--- src/rtl/uart_arb_pkg.sv ---
// Shared constants and helpers for the UART TX write-port arbiter.
package uart_arb_pkg;
  localparam int UART_BYTE_W = 8;

  localparam logic [1:0] S_IDLE = 2'd0;
  localparam logic [1:0] S_XFER = 2'd1;

  function automatic int id_width(input int n);
    return $clog2(n);
  endfunction
endpackage

--- src/rtl/uart_tx_arbiter_rr_pick.sv ---
// Round-robin picker: first set request at or after ptr, wrapping; purely combinational.
module rr_pick
  import uart_arb_pkg::*;
#(
  parameter int N  = 4,
  parameter int IW = id_width(N)
) (
  input  logic [N-1:0]  req,
  input  logic [IW-1:0] ptr,
  output logic [IW-1:0] gnt_idx,
  output logic          any
);
  logic [2*N-1:0] w_dbl;
  logic [N-1:0]   w_rot;
  logic [IW-1:0]  w_off;
  logic [IW:0]    w_sum;

  // Doubling the vector lets a plain shift act as a rotate by ptr.
  assign w_dbl = {req, req} >> ptr;
  assign w_rot = w_dbl[N-1:0];

  always_comb begin
    w_off = '0;
    for (int i = N - 1; i >= 0; i--) begin
      if (w_rot[i]) w_off = IW'(i);
    end
  end

  assign w_sum   = {1'b0, w_off} + {1'b0, ptr};
  assign gnt_idx = (w_sum >= (IW+1)'(N)) ? IW'(w_sum - (IW+1)'(N)) : w_sum[IW-1:0];
  assign any     = |req;
endmodule

--- src/rtl/uart_tx_arbiter.sv ---
// Packet-granular round-robin arbiter onto the uart_core TX FIFO write port.
// One byte per two cycles at most; stalled or over-long grants are force-released.
module uart_tx_arbiter
  import uart_arb_pkg::*;
#(
  parameter int NUM_REQ        = 4,
  parameter int TIMEOUT_CYCLES = 100000,
  parameter int MAX_PKT_LEN    = 64
) (
  input  logic                             clk,
  input  logic                             reset_btn,
  input  logic [NUM_REQ-1:0]               req_valid,
  input  logic [UART_BYTE_W*NUM_REQ-1:0]   req_data,
  input  logic [NUM_REQ-1:0]               req_last,
  output logic [NUM_REQ-1:0]               req_ready,
  output logic [UART_BYTE_W-1:0]           write_data,
  output logic                             write_uart,
  input  logic                             tx_full,
  output logic [id_width(NUM_REQ)-1:0]     grant_id,
  output logic                             busy,
  output logic                             timeout_err
);
  localparam int IW = id_width(NUM_REQ);
  localparam int BW = $clog2(MAX_PKT_LEN + 1);
  localparam int TW = $clog2(TIMEOUT_CYCLES);

  logic [1:0]             r_state;
  logic [1:0]             w_state_nxt;
  logic [IW-1:0]          r_grant_id;
  logic [IW-1:0]          r_rr_ptr;
  logic [BW-1:0]          r_byte_cnt;
  logic [TW-1:0]          r_idle_cnt;
  logic                   r_busy;
  logic                   r_write_uart;
  logic [UART_BYTE_W-1:0] r_write_data;
  logic                   r_timeout_err;

  logic [IW-1:0]          w_pick;
  logic                   w_any;
  logic                   w_in_xfer;
  logic                   w_rdy;
  logic                   w_sel_vld;
  logic                   w_sel_last;
  logic [UART_BYTE_W-1:0] w_sel_dat;
  logic                   w_acc;
  logic                   w_len_hit;
  logic                   w_idle_hit;
  logic                   w_release;
  logic [IW-1:0]          w_ptr_nxt;

  rr_pick #(.N(NUM_REQ), .IW(IW)) u_pick (
    .req     (req_valid),
    .ptr     (r_rr_ptr),
    .gnt_idx (w_pick),
    .any     (w_any)
  );

  always_comb begin
    w_sel_vld  = 1'b0;
    w_sel_last = 1'b0;
    w_sel_dat  = '0;
    for (int i = 0; i < NUM_REQ; i++) begin
      if (r_grant_id == IW'(i)) begin
        w_sel_vld  = req_valid[i];
        w_sel_last = req_last[i];
        w_sel_dat  = req_data[i*UART_BYTE_W +: UART_BYTE_W];
      end
    end
  end

  assign w_in_xfer  = (r_state == S_XFER);
  assign w_acc      = w_rdy && w_sel_vld;
  assign w_len_hit  = w_acc && !w_sel_last && (r_byte_cnt == BW'(MAX_PKT_LEN - 1));
  assign w_idle_hit = w_in_xfer && !w_sel_vld && (r_idle_cnt == TW'(TIMEOUT_CYCLES - 1));
  assign w_release  = (w_acc && w_sel_last) || w_len_hit || w_idle_hit;
  assign w_ptr_nxt  = (r_grant_id == IW'(NUM_REQ - 1)) ? '0 : r_grant_id + IW'(1);

  always_ff @(posedge clk or posedge reset_btn) begin
    if (reset_btn) r_state <= S_IDLE;
    else           r_state <= w_state_nxt;
  end

  always_comb begin
    w_state_nxt = S_IDLE;
    case (r_state)
      S_IDLE:  w_state_nxt = w_any ? S_XFER : S_IDLE;
      S_XFER:  w_state_nxt = w_release ? S_IDLE : S_XFER;
      default: w_state_nxt = S_IDLE;
    endcase
  end

  // Blocking while write_uart is high spaces bytes out so the lagging tx_full is honoured.
  always_comb begin
    w_rdy     = w_in_xfer && !tx_full && !r_write_uart;
    req_ready = '0;
    for (int i = 0; i < NUM_REQ; i++) begin
      req_ready[i] = w_rdy && (r_grant_id == IW'(i));
    end
  end

  always_ff @(posedge clk or posedge reset_btn) begin
    if (reset_btn) begin
      r_grant_id    <= '0;
      r_rr_ptr      <= '0;
      r_byte_cnt    <= '0;
      r_idle_cnt    <= '0;
      r_busy        <= 1'b0;
      r_write_uart  <= 1'b0;
      r_write_data  <= '0;
      r_timeout_err <= 1'b0;
    end else begin
      r_write_uart  <= w_acc;
      r_timeout_err <= w_len_hit || w_idle_hit;
      if (w_acc) r_write_data <= w_sel_dat;

      if (r_state == S_IDLE) begin
        if (w_any) begin
          r_grant_id <= w_pick;
          r_busy     <= 1'b1;
          r_byte_cnt <= '0;
          r_idle_cnt <= '0;
        end
      end else if (w_in_xfer) begin
        if (w_release) begin
          r_busy   <= 1'b0;
          r_rr_ptr <= w_ptr_nxt;
        end
        // tx_full back-pressure with valid high is not idleness, so the count holds.
        if (w_acc) begin
          r_byte_cnt <= r_byte_cnt + BW'(1);
          r_idle_cnt <= '0;
        end else if (!w_sel_vld && !w_idle_hit) begin
          r_idle_cnt <= r_idle_cnt + TW'(1);
        end
      end else begin
        r_busy <= 1'b0;
      end
    end
  end

  assign write_uart  = r_write_uart;
  assign write_data  = r_write_data;
  assign grant_id    = r_grant_id;
  assign busy        = r_busy;
  assign timeout_err = r_timeout_err;
endmodule

--- config.mk ---
export PLATFORM = ihp-sg13g2
export DESIGN_NAME = uart_tx_arbiter
export DESIGN_NICKNAME = d
export VERILOG_FILES = /design/src/rtl/uart_arb_pkg.sv /design/src/rtl/uart_tx_arbiter_rr_pick.sv /design/src/rtl/uart_tx_arbiter.sv
export SDC_FILE = /design/constraint.sdc
export NUM_CORES = 1
export LEC_CHECK = 0
export BUFFER_PORTS_ARGS = -buffer_cell sg13g2_buf_2
export CAP_MARGIN = 20
export CORE_MARGIN = 24
export CORE_UTILIZATION = 43
export DETAILED_ROUTE_END_ITERATION = 8
export GPL_ROUTABILITY_DRIVEN = 0
export PLACE_DENSITY_LB_ADDON = 0.25
export SYNTH_ARGS = -nofsm -noshare
export SYNTH_HDL_FRONTEND = slang
export SYNTH_SLANG_ARGS = --single-unit
export TNS_END_PERCENT = 30
--- constraint.sdc ---
create_clock -name clk -period 1.9 [get_ports clk]
set_input_delay 0.095 -clock clk [delete_from_list [all_inputs] [get_ports clk]]
set_output_delay 0.095 -clock clk [all_outputs]
set_load 0.005 [all_outputs]
==> impl_metrics.csv, run 1 <==
group,metric,value,unit
outcome,status,"finished, final reports clean",
critical_path,rr_startpoint,"grant_id[0]",
detailed_routing,metal2_length,4700,um
clock_network,cts-root-buf,"buf_4",
global_route,grt_pass1_wl,12300,um
floorplan,coreArea,0.00875,mm^2
placement,dp_hpwl,6400,um
synthesis,ys_ff_latch,40,
clock_network,ctsResizeCount,0,
detailed_routing,metal3_length,3180,um
floorplan,initial_core_util,45.9,%
timing,worstMarginPinSlew,0.366,ns
timing,drv_fanout,0,
critical_path,cp_max_fo,8,
timing,setup_viol_count_final,0,
synthesis,synth_cell_types,30,
global_route,grt-ovfl-total,0,
critical_path,worst_setup_path_end_kind,"register",
clock_network,cts.path.max_buffers,2,
clock_network,insertion_delay,0.23,ns
clock_network,ctsHtreeMaxLevel,3,
detailed_routing,first_iter_violations,79,
timing,max_freq,678,MHz
synthesis,synth.yosys.seq_area_share,48.8,%
clock_network,ctsHoldBuffers,0,
finish,area_growth,17.5,%
detailed_routing,via_per_inst,5.98,
timing,setup_slack,0.425,ns
timing,final.min_clock_period,1.48,ns
timing,finalMaxSlewViolations,0,
finish,regArea,0.00196,mm^2
critical_path,cpMaxStageDelayCell,"mux4_1",
clock_network,cts_tree,"done",
detailed_routing,drc,0,
placement,place_ws,0.423,ns
timing,final_hold_viol_count,0,
synthesis,synthCells,212,
global_route,grt_pass1_vias,1811,
detailed_routing,wirelength,7970,um
detailed_routing,detail-route-antenna-nets,0,
detailed_routing,routedWlPerCell,27.7,um
worst_hold_path,holdCritStartpoint,"tx_full",
finish,fin_area,0.00472,mm^2
worst_hold_path,hold_class,"primary input to register",
timing,relSlewSlack,85.4,%
finish,diodes,0,
critical_path,path_cells,"mux4_1, nand3_1, inv_2, buf_1, buf_1, mux2_1",
floorplan,chipHeight,145,um
detailed_routing,vias,1721,
timing,rsz0062_at_grt,"no",
critical_path,cp-startpoint,"grant_id[0]",
detailed_routing,drtPass1Iterations,4,
floorplan,nWellTaps,0,
critical_path,cpMostUsedCell,"buf_1",
synthesis,syn_area,0.00402,mm^2
flow_run,drv_cap,0,
power_and_ir_drop,ir_drop,0.00618,V
synthesis,syn_avg_cell_area,18.9,um^2
floorplan,die-area,0.0209,mm^2
worst_hold_path,min_path_cells,4,
clock_network,cts_setup_buffers,0,
critical_path,critPathBufInv,3,
critical_path,cp-start-kind,"register",
timing,setup_tns,0,ns
clock_network,clkTransAtPathRegs,0.04,ns
global_route,grt_use_total,5.34,%
critical_path,reg2reg_to,"write_data[6]",
critical_path,arrival,1.58,ns
detailed_routing,wl_metal4,95,um
finish,nets,333,
floorplan,dieWidth,145,um
synthesis,synth_ff_type,"dfrbpq_1",
timing,finalCritPeriodShare,77.6,%
synthesis,yosys_warnings,1,
clock_network,cts.sinks,40,
power_and_ir_drop,p_leak,277,nW
placement,dpl_cell_area,0.00459,mm^2
global_route,grt_max_degree,9,
placement,io_buffers,59,
critical_path,cp.required,2.01,ns
floorplan,rows,24,
critical_path,max_stage_delay,0.30,ns
critical_path,worst-r2r-cell-count,6,
synthesis,synth.net_count,255,
critical_path,r2r_slack,0.42,ns
floorplan,num_io_pins,60,
timing,skew,0.00913,ns
finish,drive_gt1_share,24.7,%
power_and_ir_drop,power_density,578,mW/mm^2
finish,fillers,489,
worst_hold_path,whs_endpoint,"write_uart",
finish,multi_input_area,0.00190,mm^2
critical_path,crit_family,"multiplexers",
critical_path,crit_type,"register to register",
global_route,antenna_found_initial,0,
clock_network,numCtsBuffers,9,
worst register-to-register path: stages (launching register included):
cell and delay (ns):
dfrbpq_1 0.22, mux4_1 0.30, nand3_1 0.17, inv_2 0.06, buf_1 0.16, buf_1 0.24
mux2_1 0.21
kinds of logic after synthesis:
kind of cell	count (synthesis)	synth area share (%)
simple gates	91	20.7
flops	40	48.8
mux	27	17.2
buf+inv	21	3.80
compound gates	19	4.52
xor+xnor	14	5.06
cells in the mapped netlist, types with 4 or more instances:
library cell,instances,area [um^2]
and3_1,4,50.8
nand2_1,12,87.1
nand3_1,13,118
o21ai_1,13,118
mux4_1,10,381
nor2_1,26,189
mux2_1,17,308
nand4_1,7,76.2
xnor2_1,4,58.1
buf_1,4,29.0
nor3_1,7,63.5
xor2_1,10,145
inv_1,12,65.3
a21oi_1,4,36.3
dfrbpq_1,40,1960
nand2b_1,4,36.3
final cells by class:
| type | instances | area share (%) |
|---|---|---|
| Clock buffer | 9 | 2.77 |
| Timing Repair Buffer | 75 | 13.8 |
| Multi-Input combinational cell | 151 | 40.3 |
| Inverter | 13 | 1.54 |
| Sequential cell | 40 | 41.5 |
worst max path at each step:
stage	slack, ns	cells after the start	to
floorplan	0.64	6	r_idle_cnt[8]
finish	0.42	6	write_data[6]
global route	0.26	6	write_data[6]
global placement	0.48	6	write_data[4]
CTS	0.42	6	write_data[6]
detailed placement	0.42	6	write_data[6]
through the flow:
step | util (%) | instances | hold slack, ns | power [W]
2_1_floorplan | - | 212 | 0.250 | 0.00214
3_3_place_gp | 52.4 | 279 | 0.295 | 0.00239
3_5_place_dp | 52.4 | 279 | 0.301 | 0.00240
4_1_cts | 53.9 | 288 | 0.102 | 0.00276
5_1_grt | 53.9 | 288 | 0.110 | 0.00289
6_report | 53.9 | 288 | 0.124 | 0.00273
flip-flops by register name, indices dropped and copies added (netlist names):
signal	flops
r_idle_cnt	17
write_data	8
r_byte_cnt	7
grant_id	2
r_rr_ptr	2
busy	1
r_state	1
timeout_err	1
write_uart	1
report_power, final:
part | internal (W) | total [W] | switching, W
logic | 0.000464 | 0.000844 | 0.000380
clock network | 0.000173 | 0.000356 | 0.000182
registers | 0.00142 | 0.00153 | 0.000104
total | 0.00206 | 0.00273 | 0.000666
layer usage:
metal	global-route usage (%)	vias up	share of wire, %
Metal2	14.3	762	59
Metal1	-	946	-
Metal3	7.83	13	40
Metal5	0	-	0
Metal4	0	0	1.2
cell usage in the layout, fill, tap and decap left out:
cell	n
buf_2	59
dfrbpq_1	40
nor2_1	26
mux2_1	17
buf_1	16
nand3_1	13
o21ai_1	13
nand2_1	12
inv_1	12
mux4_1	10
xor2_1	10
buf_4	9
nand4_1	7
nor3_1	7
and3_1	4
nand2b_1	4
a21oi_1	4
xnor2_1	4
nor4_1	3
and2_1	3
and4_1	3
nor2b_1	3
or2_1	2
nor4_2	1
inv_2	1
a21o_1	1
nand3b_1	1
a221oi_1	1
or4_1	1
nor2_2	1
Power figures use the tool's default switching activity.
==> run 2: changes to the inputs <==
==> constraint.sdc (replaced) <==
create_clock -name clk -period 1.2 [get_ports clk]
set_input_delay 0.06 -clock clk [delete_from_list [all_inputs] [get_ports clk]]
set_output_delay 0.06 -clock clk [all_outputs]
set_load 0.005 [all_outputs]
==> impl_metrics.csv, run 2 (same netlist as run 1, synthesis figures left out) <==
group,metric,value,unit
outcome,status,"finished, final reports clean",
finish,fin_util,59.3,%
global_route,grt_max_degree,9,
clock_network,cts_tree,"done",
floorplan,rows,24,
clock_network,clkTransAtPathRegs,0.04,ns
timing,relSlewSlack,89.9,%
clock_network,insertion_delay,0.23,ns
power_and_ir_drop,swShare,24.8,%
global_route,grt-ovfl-total,0,
floorplan,num_io_pins,60,
placement,placedCellCount,309,
placement,dp_hpwl,6580,um
critical_path,worst_setup_path_end_kind,"register",
global_route,grt_pass1_vias,1984,
critical_path,cp.required,1.31,ns
finish,fillers,469,
critical_path,r2r_slack,0.006,ns
timing,skew,0.00524,ns
floorplan,chipHeight,145,um
floorplan,initial_core_util,45.9,%
critical_path,cp-start-kind,"register",
detailed_routing,metal2_length,5080,um
finish,layout_common_cells,"buf_2 (69), buf_1 (43), dfrbpq_1 (38)",
clock_network,ctsHoldBuffers,0,
worst_hold_path,hold_class,"primary input to register",
clock_network,cts.sinks,40,
flow_run,drv_cap,0,
critical_path,arrival,1.30,ns
finish,nets,370,
detailed_routing,wl_metal4,109,um
power_and_ir_drop,p_leak,251,nW
power_and_ir_drop,internal_power,0.00349,W
timing,finalCritPeriodShare,99.5,%
floorplan,die-area,0.0209,mm^2
detailed_routing,drtPass1Iterations,4,
finish,layout_commonest_cell,"buf_2",
floorplan,nWellTaps,0,
detailed_routing,maxUsedRoutingLayer,"Metal4",
critical_path,crit_type,"register to register",
critical_path,cp_max_fo,7,
clock_network,cts.path.max_buffers,2,
finish,area_growth,29.2,%
detailed_routing,first_iter_violations,115,
timing,drv_fanout,0,
detailed_routing,wirelength,8370,um
power_and_ir_drop,p_comb_share,34.4,%
detailed_routing,detail-route-antenna-nets,0,
timing,setup_viol_count_final,0,
clock_network,ctsHtreeMaxLevel,3,
timing,final_hold_viol_count,0,
timing,finalMaxSlewViolations,0,
power_and_ir_drop,p_seq_share,51.5,%
placement,io_buffers,59,
timing,final.min_clock_period,1.19,ns
finish,fin_cells,332,
floorplan,coreArea,0.00875,mm^2
finish,drive_gt1_share,29.2,%
global_route,antenna_found_initial,0,
timing,rsz0062_at_grt,"yes",
global_route,grt_pass1_wl,12800,um
global_route,grt_use_total,5.40,%
power_and_ir_drop,power_density,895,mW/mm^2
detailed_routing,metal3_length,3180,um
power_and_ir_drop,clkPwrFrac,14.1,%
detailed_routing,via_per_inst,5.66,
power_and_ir_drop,ir_drop,0.0105,V
detailed_routing,drc,0,
power_and_ir_drop,p_sw,0.00115,W
floorplan,dieWidth,145,um
clock_network,numCtsBuffers,9,
finish,regMostFlops,"r_idle_cnt",
clock_network,cts-root-buf,"buf_4",
detailed_routing,routedWlPerCell,25.2,um
timing,worstMarginPinSlew,0.254,ns
finish,largest_register_ffs,17,
detailed_routing,vias,1878,
timing,max_freq,837,MHz
finish,diodes,0,
run 2: stage by stage:
| step | instance area (um^2) | hold WS, ns | power [W] | TNS, ns | setup slack, ns |
|---|---|---|---|---|---|
| floorplan | 4020 | 0.215 | 0.00338 | -0.0252 | -0.0126 |
| global placement | 4860 | 0.283 | 0.00392 | -0.270 | -0.0458 |
| detailed placement | 4860 | 0.285 | 0.00394 | -0.263 | -0.0388 |
| CTS | 5090 | 0.0998 | 0.00462 | -0.00597 | -0.00597 |
| global route | 5190 | 0.118 | 0.00489 | -0.641 | -0.0777 |
| finish | 5190 | 0.102 | 0.00464 | 0 | 0.00588 |
run 2: final timing paths:
path                                    from             to  cells after the start
worst min register to register          busy           busy                      2
max in group asynchronous          reset_btn  r_idle_cnt[2]                      4
worst max-delay path             grant_id[0]  r_idle_cnt[8]                      7
worst min-delay path            req_valid[1]    grant_id[1]                      4
min in group asynchronous          reset_btn    timeout_err                      2
worst max register to register   grant_id[0]  r_idle_cnt[8]                      7
run 2: critical path, cell delays in order, from the launching register on:
cell and delay (ns):
dfrbpq_2 0.20, mux4_1 0.26, buf_1 0.10, nor4_2 0.08
buf_2 0.14, nand4_1 0.11, xor2_1 0.13, nor2_2 0.05
run 2: power by group through the flow:
stage | registers, W | clock network (W) | logic [W]
global route | 0.00242 | 0.000717 | 0.00175
detailed placement | 0.00242 | 0 | 0.00152
CTS | 0.00240 | 0.000668 | 0.00156
finish | 0.00239 | 0.000655 | 0.00160
floorplan | 0.00240 | 0 | 0.000988
global placement | 0.00241 | 0 | 0.00150
run 2: cell type report:
class                   instances  area [um^2]  area share (%)
flip-flops and latches         40         1960            37.8
clock buffers                  16          181            3.50
inverters                      13         74.4            1.43
repair buffers                112         1020            19.6
multi-input cells             151         1950            37.7
run 2: repair_timing:
item                                    4_1_cts  5_1_grt
endpoints found under the setup margin       13       31
setup buffers                                 3        4
gates resized for setup                       5       13
pin swaps                                     2       10
run 2: routing by layer:
metal | vias up | global-route usage, %
Metal5 | - | 0
Metal3 | 18 | 7.45
Metal1 | 1027 | -
Metal4 | 0 | 0.0644
Metal2 | 833 | 15.0
==> run 3: changes to the inputs <==
==> constraint.sdc (replaced) <==
create_clock -name clk -period 1.1 [get_ports clk]
set_input_delay 0.055 -clock clk [delete_from_list [all_inputs] [get_ports clk]]
set_output_delay 0.055 -clock clk [all_outputs]
set_load 0.005 [all_outputs]
==> impl_metrics.csv, run 3 (same netlist as run 1, synthesis figures left out) <==
group,metric,value,unit
critical_path,critPathBufInv,0,
global_route,grt_pass1_wl,13300,um
power_and_ir_drop,power_density,972,mW/mm^2
critical_path,worst_setup_path_end_kind,"register",
finish,regMostFlops,"r_idle_cnt",
finish,drive_gt1_share,32.0,%
timing,setup_slack,-0.152,ns
finish,multi_input_area,0.00199,mm^2
power_and_ir_drop,internal_power,0.00395,W
floorplan,nWellTaps,0,
detailed_routing,routedWlPerCell,25.0,um
timing,rsz0062_at_grt,"yes",
power_and_ir_drop,finalPower,0.00523,W
power_and_ir_drop,p_leak,240,nW
floorplan,die-area,0.0209,mm^2
detailed_routing,drc,0,
placement,dp_hpwl,6670,um
detailed_routing,drtPass1Iterations,4,
critical_path,path_cells,"nand2b_1, nor4_2, nand4_1, o21ai_1, mux2_1",
power_and_ir_drop,p_comb_share,36.9,%
clock_network,cts-root-buf,"buf_4",
floorplan,chipHeight,145,um
timing,finalCritPeriodShare,114,%
clock_network,clkTransAtPathRegs,0.04,ns
power_and_ir_drop,clkPwrFrac,13.4,%
timing,setup_viol_count_final,36,
placement,io_buffers,59,
global_route,antenna_found_initial,0,
detailed_routing,vias,1910,
clock_network,cts.path.max_buffers,2,
power_and_ir_drop,p_sw,0.00128,W
power_and_ir_drop,ir_drop,0.0113,V
finish,nets,382,
floorplan,coreArea,0.00875,mm^2
outcome,status,"finished, violations left",
timing,final_hold_viol_count,0,
floorplan,initial_core_util,45.9,%
detailed_routing,wirelength,8600,um
critical_path,cp-start-kind,"register",
detailed_routing,first_iter_violations,89,
detailed_routing,wl_metal4,121,um
detailed_routing,metal3_length,3120,um
detailed_routing,maxUsedRoutingLayer,"Metal5",
critical_path,max_stage_delay,0.25,ns
critical_path,arrival,1.36,ns
timing,max_freq,799,MHz
critical_path,crit_family,"simple AND/OR/NAND/NOR gates",
floorplan,rows,24,
critical_path,cp.required,1.21,ns
detailed_routing,detail-route-antenna-nets,0,
clock_network,ctsHoldBuffers,0,
finish,fin_util,61.5,%
critical_path,cpMaxStageDelayCell,"o21ai_1",
timing,skew,0.00139,ns
finish,fin_area,0.00538,mm^2
critical_path,cp_max_fo,3,
finish,largest_register_ffs,17,
timing,drv_fanout,0,
power_and_ir_drop,swShare,24.5,%
global_route,grt_pass1_vias,2049,
clock_network,ctsHtreeMaxLevel,3,
clock_network,cts_tree,"done",
finish,layout_common_cells,"buf_2 (68), buf_1 (53), dfrbpq_1 (37)",
finish,regArea,0.00197,mm^2
critical_path,crit_type,"register to register",
clock_network,insertion_delay,0.22,ns
placement,dpl_cell_area,0.00495,mm^2
global_route,grt_max_degree,9,
flow_run,drv_cap,0,
timing,finalMaxSlewViolations,0,
timing,setup_tns,-2.97,ns
floorplan,dieWidth,145,um
clock_network,numCtsBuffers,9,
detailed_routing,metal2_length,5350,um
floorplan,num_io_pins,60,
finish,layout_commonest_cell,"buf_2",
timing,worstMarginPinSlew,0.235,ns
power_and_ir_drop,p_seq_share,49.7,%
finish,diodes,0,
timing,final.min_clock_period,1.25,ns
detailed_routing,via_per_inst,5.55,
timing,relSlewSlack,90.6,%
clock_network,cts.sinks,40,
finish,fillers,465,
global_route,grt_use_total,5.65,%
outcome,violations,"setup timing",
finish,area_growth,34.0,%
global_route,grt-ovfl-total,0,
placement,place_ws,-0.131,ns
worst_hold_path,hold_class,"primary input to register",
==> run 3: cell types whose count changed in the layout (fill, tap and decap cells not counted), sizes merged <==
cell  previous run  this run
buf            128       140
==> run 3: tightest hold or removal path, delay by kind of cell <==
| kind | cells | cell delay [ns] |
|---|---|---|
| compound gates | 2 | 0.11 |
| simple gates | 1 | 0.06 |
| buf+inv | 1 | 0.08 |
==> run 3: metal layers <==
layer	vias up	GRT usage, %
Metal2	823	15.9
Metal5	-	0
Metal1	1059	-
Metal4	2	0.0644
Metal3	26	7.63
==> run 3: repair_timing <==
action	in CTS	in global routing
endpoints found under the setup margin	40	42
setup buffers	8	2
pin swaps	7	4
hold endpoints to repair	0	0
resized for setup	22	19
==> run 3: layout make-up <==
type | count | area share, %
clock buffer | 16 | 3.37
sequential | 40 | 36.5
multi-input combinational | 151 | 37.0
timing repair buffer | 124 | 21.7
inverter | 13 | 1.42
==> run 3: power groups by stage <==
stage	Clock (W)	Combinational [W]	Sequential [W]
floorplan	0	0.00108	0.00261
global placement	0	0.00168	0.00262
detailed placement	0	0.00170	0.00262
CTS	0.000727	0.00185	0.00260
global route	0.000791	0.00211	0.00263
finish	0.000704	0.00193	0.00260
==> run 3: stage by stage <==
stage	hold slack (ns)	cells
final	0.118	344
after global routing	0.106	344
after CTS	0.113	343
after detailed placement	0.280	321
after global placement	0.280	321
after floorplan	0.210	212
==> run 3: worst paths after layout <==
path                                startpoint            end  slack [ns]  depth (start not counted)
worst max-delay path            r_idle_cnt[11]    r_rr_ptr[1]       -0.15                          5
worst min-delay path              req_valid[1]    grant_id[1]        0.12                          4
worst max register to register  r_idle_cnt[11]    r_rr_ptr[1]       -0.15                          5
worst min register to register            busy           busy        0.30                          2
max in group asynchronous            reset_btn  r_idle_cnt[0]        0.63                          4
min in group asynchronous            reset_btn  r_byte_cnt[6]        0.15                          2
